File: config.mk
export PLATFORM = asap7
export DESIGN_NAME = lane_sensor_tracker
export DESIGN_NICKNAME = d
export VERILOG_FILES = /design/src/rtl/lane_sensor_tracker.sv
export SDC_FILE = /design/constraint.sdc
export NUM_CORES = 1
export LEC_CHECK = 0
export BUFFER_PORTS_ARGS = -buffer_cell BUFx2_ASAP7_75t_R
export CAP_MARGIN = 40
export CORE_MARGIN = 1
export CORE_UTILIZATION = 29
export CORNER = TC
export CTS_BUF_LIST = BUFx4_ASAP7_75t_R
export DETAILED_ROUTE_END_ITERATION = 10
export GPL_ROUTABILITY_DRIVEN = 0
export HOLD_SLACK_MARGIN = 15.0
export PLACE_DENSITY_LB_ADDON = 0.25
export SLEW_MARGIN = 25
export SYNTH_ARGS = -nofsm -noshare
export SYNTH_HDL_FRONTEND = slang
export SYNTH_SLANG_ARGS = --single-unit
File: constraint.sdc
# times in ps, capacitances in fF
create_clock -name clk -period 841 [get_ports clk]
set_input_delay 84.1 -clock clk [delete_from_list [all_inputs] [get_ports clk]]
set_output_delay 84.1 -clock clk [all_outputs]
set_load 1 [all_outputs]
File: src/rtl/lane_sensor_tracker.sv
// Purpose: per-lane car counting from arrive/depart edges plus an arbitrated one-hot emergency request.
// Latency: counts and emergency outputs change on the edge that detects the event; a new request is served one edge after it is pending.
// Backpressure: none; the sink must accept every cycle, and requests that arrive while a lane is served wait in a pending vector.
module lane_sensor_tracker #(
    parameter int LANES       = 8,
    parameter int CNT_W       = 8,
    parameter int EMG_TIMEOUT = 64,
    parameter int HOLDOFF     = 4
) (
    input  logic                   clk,
    input  logic                   rst,
    input  logic [LANES-1:0]       arrive,
    input  logic [LANES-1:0]       depart,
    input  logic [LANES-1:0]       emgDetect,
    output logic [LANES*CNT_W-1:0] laneCounts,
    output logic                   emgSignal,
    output logic [LANES-1:0]       emgLane,
    output logic [LANES-1:0]       countErr
);

    localparam int TMR_W = $clog2(EMG_TIMEOUT + 1);
    localparam int HLD_W = $clog2(HOLDOFF + 1);
    localparam logic [TMR_W-1:0] TMR_LAST = TMR_W'(EMG_TIMEOUT - 1);
    localparam logic [HLD_W-1:0] HLD_LAST = HLD_W'(HOLDOFF - 1);
    localparam logic [CNT_W-1:0] CNT_MAX  = '1;

    typedef enum logic [1:0] {IDLE, ACTIVE, HOLD} state_t;

    state_t           state_q, state_d;
    logic [LANES-1:0] arrive_prev, depart_prev, emg_prev;
    logic [LANES-1:0] arrive_evt, depart_evt, emg_evt;
    logic [LANES-1:0] pending_q, pending_d;
    logic [LANES-1:0] pick;
    logic [LANES-1:0] emg_lane_d;
    logic [TMR_W-1:0] timer_q, timer_d;
    logic [HLD_W-1:0] hold_q, hold_d;
    logic             emg_signal_d;
    logic             serve;
    logic             served_depart;

    // A rising level is one event; a held level is not re-counted.
    assign arrive_evt = arrive & ~arrive_prev;
    assign depart_evt = depart & ~depart_prev;
    assign emg_evt    = emgDetect & ~emg_prev;

    assign served_depart = |(depart_evt & emgLane);

    // One-flop history of every sensor input for edge detection.
    always_ff @(posedge clk or negedge rst) begin
        if (!rst) begin
            arrive_prev <= '0;
            depart_prev <= '0;
            emg_prev    <= '0;
        end else begin
            arrive_prev <= arrive;
            depart_prev <= depart;
            emg_prev    <= emgDetect;
        end
    end

    // Saturating per-lane counts; a depart at zero latches a sticky underflow flag.
    always_ff @(posedge clk or negedge rst) begin
        if (!rst) begin
            laneCounts <= '0;
            countErr   <= '0;
        end else begin
            for (int i = 0; i < LANES; i++) begin
                if (arrive_evt[i] && !depart_evt[i]) begin
                    if (laneCounts[i*CNT_W +: CNT_W] != CNT_MAX)
                        laneCounts[i*CNT_W +: CNT_W] <= laneCounts[i*CNT_W +: CNT_W] + CNT_W'(1);
                end else if (depart_evt[i] && !arrive_evt[i]) begin
                    if (laneCounts[i*CNT_W +: CNT_W] != '0)
                        laneCounts[i*CNT_W +: CNT_W] <= laneCounts[i*CNT_W +: CNT_W] - CNT_W'(1);
                    else
                        countErr[i] <= 1'b1;
                end
            end
        end
    end

    // Emergency FSM state, arbitration bookkeeping and registered outputs.
    always_ff @(posedge clk or negedge rst) begin
        if (!rst) begin
            state_q   <= IDLE;
            pending_q <= '0;
            timer_q   <= '0;
            hold_q    <= '0;
            emgSignal <= 1'b0;
            emgLane   <= '0;
        end else begin
            state_q   <= state_d;
            pending_q <= pending_d;
            timer_q   <= timer_d;
            hold_q    <= hold_d;
            emgSignal <= emg_signal_d;
            emgLane   <= emg_lane_d;
        end
    end

    // Next state; the edge that ends the holdoff also arbitrates, so the gap is exactly HOLDOFF cycles.
    always_comb begin
        state_d = state_q;
        case (state_q)
            IDLE:    if (|pending_q) state_d = ACTIVE;
            ACTIVE:  if (served_depart || timer_q == TMR_LAST) state_d = HOLD;
            HOLD:    if (hold_q == HLD_LAST) state_d = (|pending_q) ? ACTIVE : IDLE;
            default: state_d = IDLE;
        endcase
    end

    // Highest pending lane wins (w1 first); computes next pending, timers and outputs.
    always_comb begin
        pick = '0;
        for (int i = 0; i < LANES; i++) begin
            if (pending_q[i]) begin
                pick    = '0;
                pick[i] = 1'b1;
            end
        end
        serve        = (state_q != ACTIVE) && (state_d == ACTIVE);
        pending_d    = (pending_q & ~(serve ? pick : '0)) | emg_evt;
        timer_d      = timer_q;
        hold_d       = '0;
        emg_signal_d = (state_d == ACTIVE);
        emg_lane_d   = '0;
        if (serve) begin
            timer_d    = '0;
            emg_lane_d = pick;
        end else if (state_d == ACTIVE) begin
            timer_d    = timer_q + TMR_W'(1);
            emg_lane_d = emgLane;
        end
        if (state_d == HOLD && state_q == HOLD)
            hold_d = hold_q + HLD_W'(1);
    end

endmodule

==> results.md, run 1 <==
* Largest family of logic cells by synthesized area: simple AND/OR/NAND/NOR gates
* VDD IR max at 0.00105 V
* Worst Path Required at 900 ps
* Grt total ovfl at 0
* Largest net degree at the start of global routing at 82
* Int Pwr at 455 uW
* Critical path class: flop to flop
* Final setup viols at 0
* Setup bufs post-CTS at 0
* Layout area overhead at 19.3%
* Prevailing post-synth register cell: DFFASRHQNx1
* Critical Path AT at 407 ps
* Post-Route WL at 2190 um
* Clk root buf: BUFx4
* Row count at 70
* Routed len/inst at 1.94 um
* Sum of negative setup slack at 0 ps
* CTS Buf Count at 17
* DR vias/cell at 6.67
* Complex-gate fraction of the synthesized area at 0.151
* Simple-gate share of the synthesized area at 0.234
* Final min period at 349 ps
* Clock-pin slew on the worst setup and hold paths at 24 ps
* Die ar. at 441 sq um
* GRT Overall Usage at 0.0620
* Unique masters post-synth at 38
* Mapped Cells at 724
* Layout Utilization at 0.349
* Initial Util at 0.292
* Worst Clk Skew at 5.89 ps
* Top-level I/O count at 107
* Post-synthesis xor/xnor area fraction at 0.0807
* Post-route DRC at 0
* Crit. End Element: flop
* ANT nets after route at 0
* Vias at 7536
* Layout Nets at 1012
* Core area at 358 sq um
* Adder-Cell Fraction of Synth Area at 0.0156
* RSZ-0062 raised after global routing: false
* PwrDens at 6300 nW/um^2
* Post-synthesis sequential area ratio at 0.449
* First-pass GRT wire length at 3490 um
* 1st-pass router iterations at 4
* Sw Ratio at 0.422
* HP Class: primary input to asynchronous set/reset pin
* Warnings from Yosys at 1
* CTS tree: built
* Clock Tree Buf Depth at 2
* Synthesized area per cell at 0.145 sq um
* Dpl hpwl at 1590 um
* Clock latency on the worst-skew pair at 77 ps
* H-tree levels at 4
* Clk sink count at 124
* Leakage at 0.0829 uW
* Slew Viols, Final at 0
* Fin. Hold Viols at 0
* Commonest non-fill, non-tap cell in the layout: BUFx2
* Combinational power share at 0.434
* Seq pwr share at 0.416
* Slew @ Worst Pin at 198 ps
* Crit-path max FO at 8
* Number of synthesized register bits at 124
* Critical path startpoint category: flop
* ANT cells at 0
* Clk pwr share at 0.150
* Cell Area, Synth at 105 sq um
* P_sw at 332 uW
* Leading cell types in the layout, fill and taps excluded: BUFx2 (131), DFFASRHQNx1 (124), TIEHIx1 (124), INVx1 (117), NAND2x1 (50)
* Die span in y at 21.0 um
* Port bufs at 106
* Share of cells above drive strength 1 at 0.300
* Achievable Freq at 2870 MHz
* Rel. slew slack at 0.381
* Worst r2r path cells at 8
* Die width at 21.0 um
* Max-capacitance violation count at 0
* Status: completed
* Starting DRT DRC Count at 176
* Ys async rst share at 1.00
* Period utilization at 0.415
* Vias in the first global route at 6923
[worst paths after layout]
path,from,endpoint,slack [ps]
hold reg to reg,countErr[1],countErr[1],55
setup reg to reg,depart_prev[7],laneCounts[62],492
setup / recovery,depart_prev[7],laneCounts[62],492
hold / removal,rst,laneCounts[52],21
min in group clk,arrive[4],arrive_prev[4],25
max in group asynchronous,rst,emg_prev[4],676
[registers in the layout (all words and copies together) (netlist names)]
register and flops:
laneCounts 64, arrive_prev 8, countErr 8, depart_prev 8, emgLane 8, emg_prev 8, pending_q 8, timer_q 7
hold_q 3, state_q 2
[through the flow]
step / hold WS [ps] / total power [uW] / setup slack, ps / instance area, sq um / cells
2_1_floorplan: 53.5 / 590 / 482 / 110 / 847
3_3_place_gp: 55.5 / 675 / 458 / 120 / 1073
3_5_place_dp: 55.5 / 674 / 455 / 120 / 1073
4_1_cts: 17.5 / 795 / 493 / 125 / 1128
5_1_grt: 15.3 / 826 / 479 / 125 / 1130
6_report: 20.8 / 787 / 492 / 125 / 1130
[kinds of logic after synthesis]
logic type,count (synthesis)
simple gates,256
compound gates,143
buf+inv,140
flops,124
xor+xnor,52
fa+ha+maj,8
other cells,1
[power by group through the flow]
stage / Combinational, uW / Clock [uW] / Sequential (uW)
floorplan: 292 / 0 / 298
global placement: 342 / 0 / 332
detailed placement: 343 / 0 / 331
CTS: 346 / 123 / 327
global route: 363 / 129 / 334
finish: 342 / 118 / 327
[synth_stat cells (4+ instances only)]
cell / n / area [sq um]
XNOR2x1: 7 / 1.22
OR4x1: 25 / 2.55
OA211x2: 16 / 1.87
OR2x2: 11 / 0.962
AO21x1: 42 / 3.67
AO32x1: 18 / 2.10
AO22x1: 6 / 0.787
AND3x1: 41 / 3.59
AND4x1: 26 / 2.65
OA21x2: 16 / 1.63
AND2x2: 38 / 3.32
OR3x1: 15 / 1.31
OAI22x1: 4 / 0.583
NOR2x1: 14 / 1.22
AND5x1: 14 / 1.63
XNOR2x2: 44 / 7.06
FAx1: 8 / 1.63
BUFx6f: 5 / 0.729
NOR3x1: 4 / 0.642
INVx1: 117 / 5.12
OR5x1: 14 / 1.63
OAI21x1: 21 / 2.45
BUFx2: 11 / 0.802
NAND2x1: 50 / 4.37
DFFASRHQNx1: 124 / 47.0
AOI22x1: 5 / 0.729
AOI21x1: 10 / 1.17
BUFx3: 5 / 0.437
[worst max-delay path, stage by stage, from the launching register on]
cell and delay [ps]:
DFFASRHQNx1 60, AND2x2 32, NOR2x1 35, INVx1 35, FAx1 41, OR4x1 46
OR3x1 30, AO21x1 22, XNOR2x2 28
[routing by layer]
| metal | up-vias | global-route usage | routed length (um) |
|---|---|---|---|
| M1 | 2867 | - | - |
| M2 | 4222 | 0.142 | 867 |
| M3 | 372 | 0.118 | 1050 |
| M4 | 75 | 0.0250 | 196 |
| M5 | 0 | 0.0196 | 74 |
| M6 | 0 | 0 | 0 |
| M7 | - | 0 | 0 |
[area by class of cell]
type	instances	area, sq um
Inverter	119	5.23
Tie cell	124	5.42
Clock buffer	17	1.74
Multi-Input combinational cell	459	50.4
Fill cell	1751	233
Clock inverter	14	1.20
Tap cell	140	4.08
Timing Repair Buffer	133	9.78
Sequential cell	124	47.0
[what timing repair did]
action	4_1_cts	5_1_grt
endpoints found under the hold margin	24	2
gates resized for setup	0	0
hold buffers	24	2
endpoints found under the setup margin	0	0
Note: power is estimated with default switching activity, not from simulation.
==> run 2, diff against run 1 <==
--- a/config.mk
+++ b/config.mk
@@ -5,6 +5,7 @@
 export SDC_FILE = /design/constraint.sdc
 export NUM_CORES = 1
 export LEC_CHECK = 0
+export ABC_AREA = 1
 export BUFFER_PORTS_ARGS = -buffer_cell BUFx2_ASAP7_75t_R
 export CAP_MARGIN = 40
 export CORE_MARGIN = 1
==> constraint.sdc (replaced) <==
# times in ps, capacitances in fF
create_clock -name clk -period 340 [get_ports clk]
set_input_delay 34 -clock clk [delete_from_list [all_inputs] [get_ports clk]]
set_output_delay 34 -clock clk [all_outputs]
set_load 1 [all_outputs]
==> run 2 against run 1 <==
  * Largest power group unchanged
  * Cell area rose by 23%
  * Power rose to 3.3 times the previous value
  * Via count rose by 15%
  * Utilization rose by 1.3 points
  * Register-to-register slack got worse by 460 ps
  * Largest cell class unchanged
  * Clock skew rose by 0.057 ps
  * Global-route usage rose by 0.077 points
  * Final cell count rose by 27%
==> results.md, run 2 <==
* Status: completed
* Post-synthesis sequential area ratio at 0.379 (-0.0700)
* Achievable Freq at 3220 MHz (+12%)
* Clk root buf: BUFx4
* Largest net degree at the start of global routing at 60 (-27%)
* Crit-path max FO at 6 (-2)
* Top cell type's share of synthesized area at 0.379 (-0.0700)
* PwrDens at 17100 nW/um^2 (+170%)
* VDD IR max at 0.00552 V (+420%)
* Max-capacitance violation count at 0 (unchanged)
* Leakage at 0.101 uW (+22%)
* Vias at 8664 (+15%)
* CTS Buf Count at 17 (unchanged)
* H-tree levels at 4 (unchanged)
* Warnings from Yosys at 1 (unchanged)
* Clock latency on the worst-skew pair at 82 ps (+5 ps)
* Final setup viols at 0 (unchanged)
* Die span in y at 22.7 um (+8.0%)
* GRT Overall Usage at 0.0628 (+0.000767)
* Mapped Cells at 901 (+24%)
* M3 wire len at 1170 um (+11%)
* Number of buffers and inverters on the critical path at 0 (-1)
* Top-level I/O count at 107 (unchanged)
* Post-route DRC at 0 (unchanged)
* Slew Viols, Final at 0 (unchanged)
* M2 WL at 1080 um (+24%)
* Layout Nets at 1306 (+29%)
* M4 Wirelength at 166 um (-15%)
* Period utilization at 0.914 (+0.499)
* Leading cell types in the layout, fill and taps excluded: BUFx2 (222), INVx1 (144), DFFASRHQNx1 (124), TIEHIx1 (124), NAND2x1 (103)
* CTS tree: built
* Crit. End Element: flop
* Clk sink count at 124 (unchanged)
* Worst Path Required at 402 ps (-498 ps)
* Slew @ Worst Pin at 182 ps (-16.2 ps)
* Clock Tree Buf Depth at 2 (unchanged)
* Non-filler cells, final at 1437 (+27%)
* Clock-pin slew on the worst setup and hold paths at 22 ps (-2 ps)
* Critical Path AT at 372 ps (-35 ps)
* Ys async rst share at 1.00 (unchanged)
* Layout area overhead at 23.6%
* Largest Register: laneCounts
* Commonest non-fill, non-tap cell in the layout: BUFx2
* Starting DRT DRC Count at 165 (-6.3%)
* Number of synthesized register bits at 124 (unchanged)
* Fin. Hold Viols at 0 (unchanged)
* Core area at 423 sq um (+18%)
* Cell Area, Synth at 124 sq um (+18%)
* Yosys top cell by area: DFFASRHQNx1
* Post-Route WL at 2500 um (+14%)
* Unique masters post-synth at 40 (+5.3%)
* Dpl hpwl at 1890 um (+19%)
* DR vias/cell at 6.03 (-9.6%)
* Critical path startpoint category: flop
* Grt total ovfl at 0 (unchanged)
* CP max-delay cell: DFFASRHQNx1
* 1st-pass router iterations at 2 (-2)
* Share of cells above drive strength 1 at 0.351 (+0.0510)
* First-pass GRT wire length at 4080 um (+17%)
* Vias in the first global route at 8304 (+20%)
* Routed len/inst at 1.74 um (-10%)
* Critical path class: flop to flop
* RSZ-0062 raised after global routing: false
* Final min period at 311 ps (-38.0 ps)
* Die ar. at 514 sq um (+17%)
* Setup bufs post-CTS at 0 (unchanged)
* Cts hold-fix bufs at 103 (+330%)
* Prevailing post-synth register cell: DFFASRHQNx1
* Port bufs at 106 (unchanged)
* Crit path max-delay family: simple AND/OR/NAND/NOR gates
* CP peak stage delay at 81 ps (+20 ps)
* Placed cells at 1288 (+20%)
* ANT nets after route at 0 (unchanged)
* Uppermost layer routed: M5
* Post-synth top cells: INVx1 (144), DFFASRHQNx1 (124), NAND2x1 (103), XOR2x2 (78), NOR2x1 (64)
* Row count at 76 (+8.6%)
* Initial Util at 0.293 (+0.000740)
* Synthesized area per cell at 0.138 sq um (-4.8%)
* Rel. slew slack at 0.432 (+0.0507)
* Largest register FFs at 64 (unchanged)
* HP Class: primary input to flop
* ANT cells at 0 (unchanged)
* Post-cts resize count at 0 (unchanged)
* Worst Clk Skew at 5.95 ps (+0.0572 ps)
* Main area contributors after synthesis: DFFASRHQNx1 (38%), XOR2x2 (10%), NAND2x1 (7.3%), OAI21x1 (5.9%), INVx1 (5.1%)
* Most numerous cell in the Yosys netlist: INVx1
* Die width at 22.7 um (+8.0%)
* CP cell instances: NAND2x1 > NOR2x1 > NAND2x1 > NOR2x1 > AND2x2 > AOI21x1 > AND3x1 > AO21x1
* Sum of negative setup slack at 0 ps (unchanged)
run 2: area by class of cell:
class,instances,area [sq um]
fillers,2132,270
clock buffers,19,1.94
tie cells,124,5.42
repair buffers,238,17.7
flip-flops and latches,124,47.0
inverters,163,7.52
well taps,152,4.43
multi-input cells,604,68.2
clock inverters,13,0.948
run 2: report_power, final:
part	switching [uW]	leakage, uW	internal [uW]	total [uW]
sequential	172	0.0217	581	753
combinational	810	0.0758	765	1570
clock	176	0.00327	113	289
total	1160	0.101	1460	2620
run 2: logic make-up (layout without fill, tap and decap cells):
logic type	count (synthesis)	count (layout)	share of synthesized area
adder cells (fa/ha/maj)	8	8	0.0132
flip-flops	124	124	0.379
other	1	124	0.000353
XOR/XNOR	86	86	0.112
AND/OR/NAND/NOR	328	328	0.267
buffers and inverters	172	433	0.0703
AO/OA/AOI/OAI	182	182	0.159
run 2: per-stage QoR:
step / hold slack [ps] / utilization / power, uW / cell area, sq um / worst slack [ps]
after floorplan: 12.8 / - / 2050 / 129 / 35.4
after global placement: 40.9 / 0.335 / 2330 / 142 / 31.7
after detailed placement: 41.1 / 0.335 / 2330 / 142 / 30.2
after CTS: 15.6 / 0.360 / 2640 / 152 / 27.4
after global routing: 15.4 / 0.362 / 2750 / 153 / 14.1
final: 24.3 / 0.362 / 2620 / 153 / 29.4
run 2: final timing paths:
kind | from | to | slack, ps | cells after the start
setup / recovery | pending_q[7] | emgLane[4] | 29 | 8
hold / removal | arrive[5] | arrive_prev[5] | 24 | 5
setup reg to reg | pending_q[7] | emgLane[4] | 29 | 8
hold reg to reg | countErr[4] | countErr[4] | 54 | 1
max in group asynchronous | rst | laneCounts[9] | 225 | 6
min in group asynchronous | rst | laneCounts[26] | 34 | 6
run 2: worst register-to-register path, stage delays in order, from the launching register on:
cell and delay, ps:
DFFASRHQNx1 81, NAND2x1 30, NOR2x1 24, NAND2x1 21, NOR2x1 16, AND2x2 24
AOI21x1 40, AND3x1 40, AO21x1 18
run 2: routing by layer:
metal / vias up / track usage
M1: 3464 / -
M2: 4838 / 0.146
M3: 287 / 0.117
M4: 75 / 0.0263
M5: 0 / 0.0200
M6: 0 / 0
M7: - / 0
==> run 3, diff against run 2 <==
--- a/config.mk
+++ b/config.mk
@@ -6,7 +6,7 @@
 export NUM_CORES = 1
 export LEC_CHECK = 0
 export ABC_AREA = 1
-export BUFFER_PORTS_ARGS = -buffer_cell BUFx2_ASAP7_75t_R
+export BUFFER_PORTS_ARGS = -buffer_cell BUFx3_ASAP7_75t_R
 export CAP_MARGIN = 40
 export CORE_MARGIN = 1
 export CORE_UTILIZATION = 29
@@ -15,7 +15,6 @@
 export DETAILED_ROUTE_END_ITERATION = 10
 export GPL_ROUTABILITY_DRIVEN = 0
 export HOLD_SLACK_MARGIN = 15.0
-export PLACE_DENSITY_LB_ADDON = 0.25
 export SLEW_MARGIN = 25
 export SYNTH_ARGS = -nofsm -noshare
 export SYNTH_HDL_FRONTEND = slang
==> constraint.sdc (replaced) <==
# times in ps, capacitances in fF
create_clock -name clk -period 390 [get_ports clk]
set_input_delay 39 -clock clk [delete_from_list [all_inputs] [get_ports clk]]
set_output_delay 39 -clock clk [all_outputs]
set_load 1 [all_outputs]
==> run 3 against run 2 <==
  * Final cell count fell by 1.2%
  * Flip-flop and latch count did not move
  * Sequential power fell by 12%
  * Non-clock buffer count fell by 17
  * Clock skew rose by 0.37 ps
  * Utilization rose by 0.20 points
  * Clock power fell by 6%
  * Die area did not move
  * Global-route usage fell by 0.12 points
  * Register-to-register slack improved by 30 ps
  * Largest cell class unchanged
  * Highest routed layer unchanged
==> results.md, run 3 (same netlist as run 2, synthesis figures left out) <==
* Status: completed
* Post-route DRC at 0 (unchanged)
* Routing usage on M3 at 0.117 (+0.000233)
* Share of cells above drive strength 1 at 0.342 (-0.00870)
* Leakage at 0.104 uW (+3.1%)
* Die ar. at 514 sq um (unchanged)
* Sw Ratio at 0.444 (+0.00122)
* VDD IR max at 0.00492 V (-11%)
* Worst Clk Skew at 6.32 ps (+0.369 ps)
* Slew Viols, Final at 0 (unchanged)
* Layout Nets at 1289 (-1.3%)
* Max-capacitance violation count at 0 (unchanged)
* Commonest non-fill, non-tap cell in the layout: INVx1
* Die width at 22.7 um (unchanged)
* Critical path class: flop to flop
* 1st-pass router iterations at 4 (+2)
* DR vias/cell at 6.13 (+1.7%)
* Int Pwr at 1300 uW (-11%)
* Rel. slew slack at 0.377 (-0.0554)
* Placed Area at 143 sq um (+0.59%)
* CTS tree: built
* Clock Tree Buf Depth at 2 (unchanged)
* Placed cells at 1280 (-0.62%)
* HP Class: primary input to flop
* Sum of negative setup slack at 0 ps (unchanged)
* Clk pwr share at 0.117 (+0.007)
* Slew @ Worst Pin at 199 ps (+17.7 ps)
* Crit. End Element: flop
* CTS Buf Count at 17 (unchanged)
* Clock latency on the worst-skew pair at 82 ps (about the same)
* Crit-path max FO at 9 (+3)
* Final min period at 331 ps (+20.3 ps)
* Seq pwr share at 0.283 (-0.005)
* Setup bufs post-CTS at 0 (unchanged)
* Largest register FFs at 64 (unchanged)
* Post-Route WL at 2460 um (-1.4%)
* Starting DRT DRC Count at 152 (-7.9%)
* ANT nets after route at 0 (unchanged)
* Critical path startpoint category: flop
* Final setup viols at 0 (unchanged)
* Clk sink count at 124 (unchanged)
* Vias in the first global route at 8267 (-0.45%)
* Cts hold-fix bufs at 102 (-0.97%)
* First-pass GRT wire length at 4020 um (-1.4%)
* ANT cells at 0 (unchanged)
* Top-level I/O count at 107 (unchanged)
* Achievable Freq at 3020 MHz (-6.1%)
* Post-route cell area at 154 sq um (+0.55%)
* M4 global-route usage at 0.0210 (-0.00525)
* Global routing's busiest layer: M2
* Post-cts resize count at 0 (unchanged)
* Clock-pin slew on the worst setup and hold paths at 26 ps (+3 ps)
* GR Util M2 at 0.138 (-0.00756)
* Dpl hpwl at 1860 um (-1.5%)
* Combinational power share at 0.600 (-0.002)
* RSZ-0062 raised after global routing: false
* Fin. Hold Viols at 0 (unchanged)
* P_sw at 1040 uW (-11%)
* PwrDens at 15100 nW/um^2 (-11%)
* Clk root buf: BUFx4
* Die span in y at 22.7 um (unchanged)
* Vias at 8703 (+0.45%)
* Port bufs at 106 (unchanged)
* Routed len/inst at 1.73 um (-0.22%)
* Row count at 76 (unchanged)
* H-tree levels at 4 (unchanged)
* Period utilization at 0.848 (-0.0652)
* GRT Overall Usage at 0.0616 (-0.00115)
* Layout area overhead at 24.3%
* Critical Path AT at 394 ps (+22 ps)
* Worst hold slack at 26.0 ps (+1.70 ps)
* Grt total ovfl at 0 (unchanged)
* Fillers at 2071 (-2.9%)
* Non-filler cells, final at 1420 (-1.2%)
* Leading cell types in the layout, fill and taps excluded: INVx1 (144), DFFASRHQNx1 (124), TIEHIx1 (124), BUFx3 (111), BUFx2 (108)
* Largest Register: laneCounts
* Largest net degree at the start of global routing at 46 (-23%)
* Worst Path Required at 453 ps (+51 ps)
* Core area at 423 sq um (unchanged)
* Initial Util at 0.293 (unchanged)
## run 3: cell type report
cell class | instances | area [sq um] | share of cell area
sequential | 124 | 47.0 | 0.305
inverter | 163 | 7.52 | 0.0488
tie | 124 | 5.42 | 0.0352
clock inverter | 15 | 1.82 | 0.0118
tap | 152 | 4.43 | 0.0288
multi-input combinational | 604 | 68.2 | 0.443
clock buffer | 17 | 1.74 | 0.0113
timing repair buffer | 221 | 17.9 | 0.116
## run 3: worst paths after layout
| kind | startpoint | endpoint | slack (ps) | depth (start not counted) |
|---|---|---|---|---|
| setup / recovery | depart_prev[6] | laneCounts[54] | 59 | 12 |
| hold / removal | emgDetect[0] | emg_prev[0] | 26 | 5 |
| setup reg to reg | depart_prev[6] | laneCounts[54] | 59 | 12 |
| hold reg to reg | pending_q[3] | emgLane[3] | 54 | 1 |
| max in group asynchronous | rst | countErr[0] | 271 | 5 |
| min in group asynchronous | rst | emgLane[2] | 31 | 5 |
## run 3: layer usage
metal	part of all wire	vias to the layer above	wire length, um
M7	0	-	0
M4	0.072	82	177
M6	0	0	0
M3	0.48	352	1180
M2	0.41	4839	1000
M1	-	3430	-
M5	0.040	0	98
## run 3: worst max-delay path: stages (launching register included)
cell         delay (ps)
DFFASRHQNx1          67
NAND2x2              20
NAND3x2              34
INVx2                29
FAx1                 29
INVx1                21
NOR2x1               23
INVx1                13
NOR2x1               16
NAND2x1              15
INVx1                15
OAI21x1              11
NAND2x1              15
## run 3: power groups by stage
| stage | Clock (uW) | Sequential, uW | Combinational (uW) |
|---|---|---|---|
| after floorplan | 0 | 647 | 1140 |
| after global placement | 0 | 672 | 1380 |
| after detailed placement | 0 | 672 | 1390 |
| after CTS | 283 | 662 | 1410 |
| after global routing | 296 | 674 | 1480 |
| final | 273 | 661 | 1400 |
## run 3: stage by stage
stage / utilization / worst slack [ps] / total power [uW]
floorplan: - / 85.4 / 1790
detailed placement: 0.337 / 62.4 / 2060
finish: 0.364 / 59.1 / 2330
global route: 0.364 / 45.3 / 2450
CTS: 0.363 / 60.5 / 2360
global placement: 0.337 / 67.1 / 2050
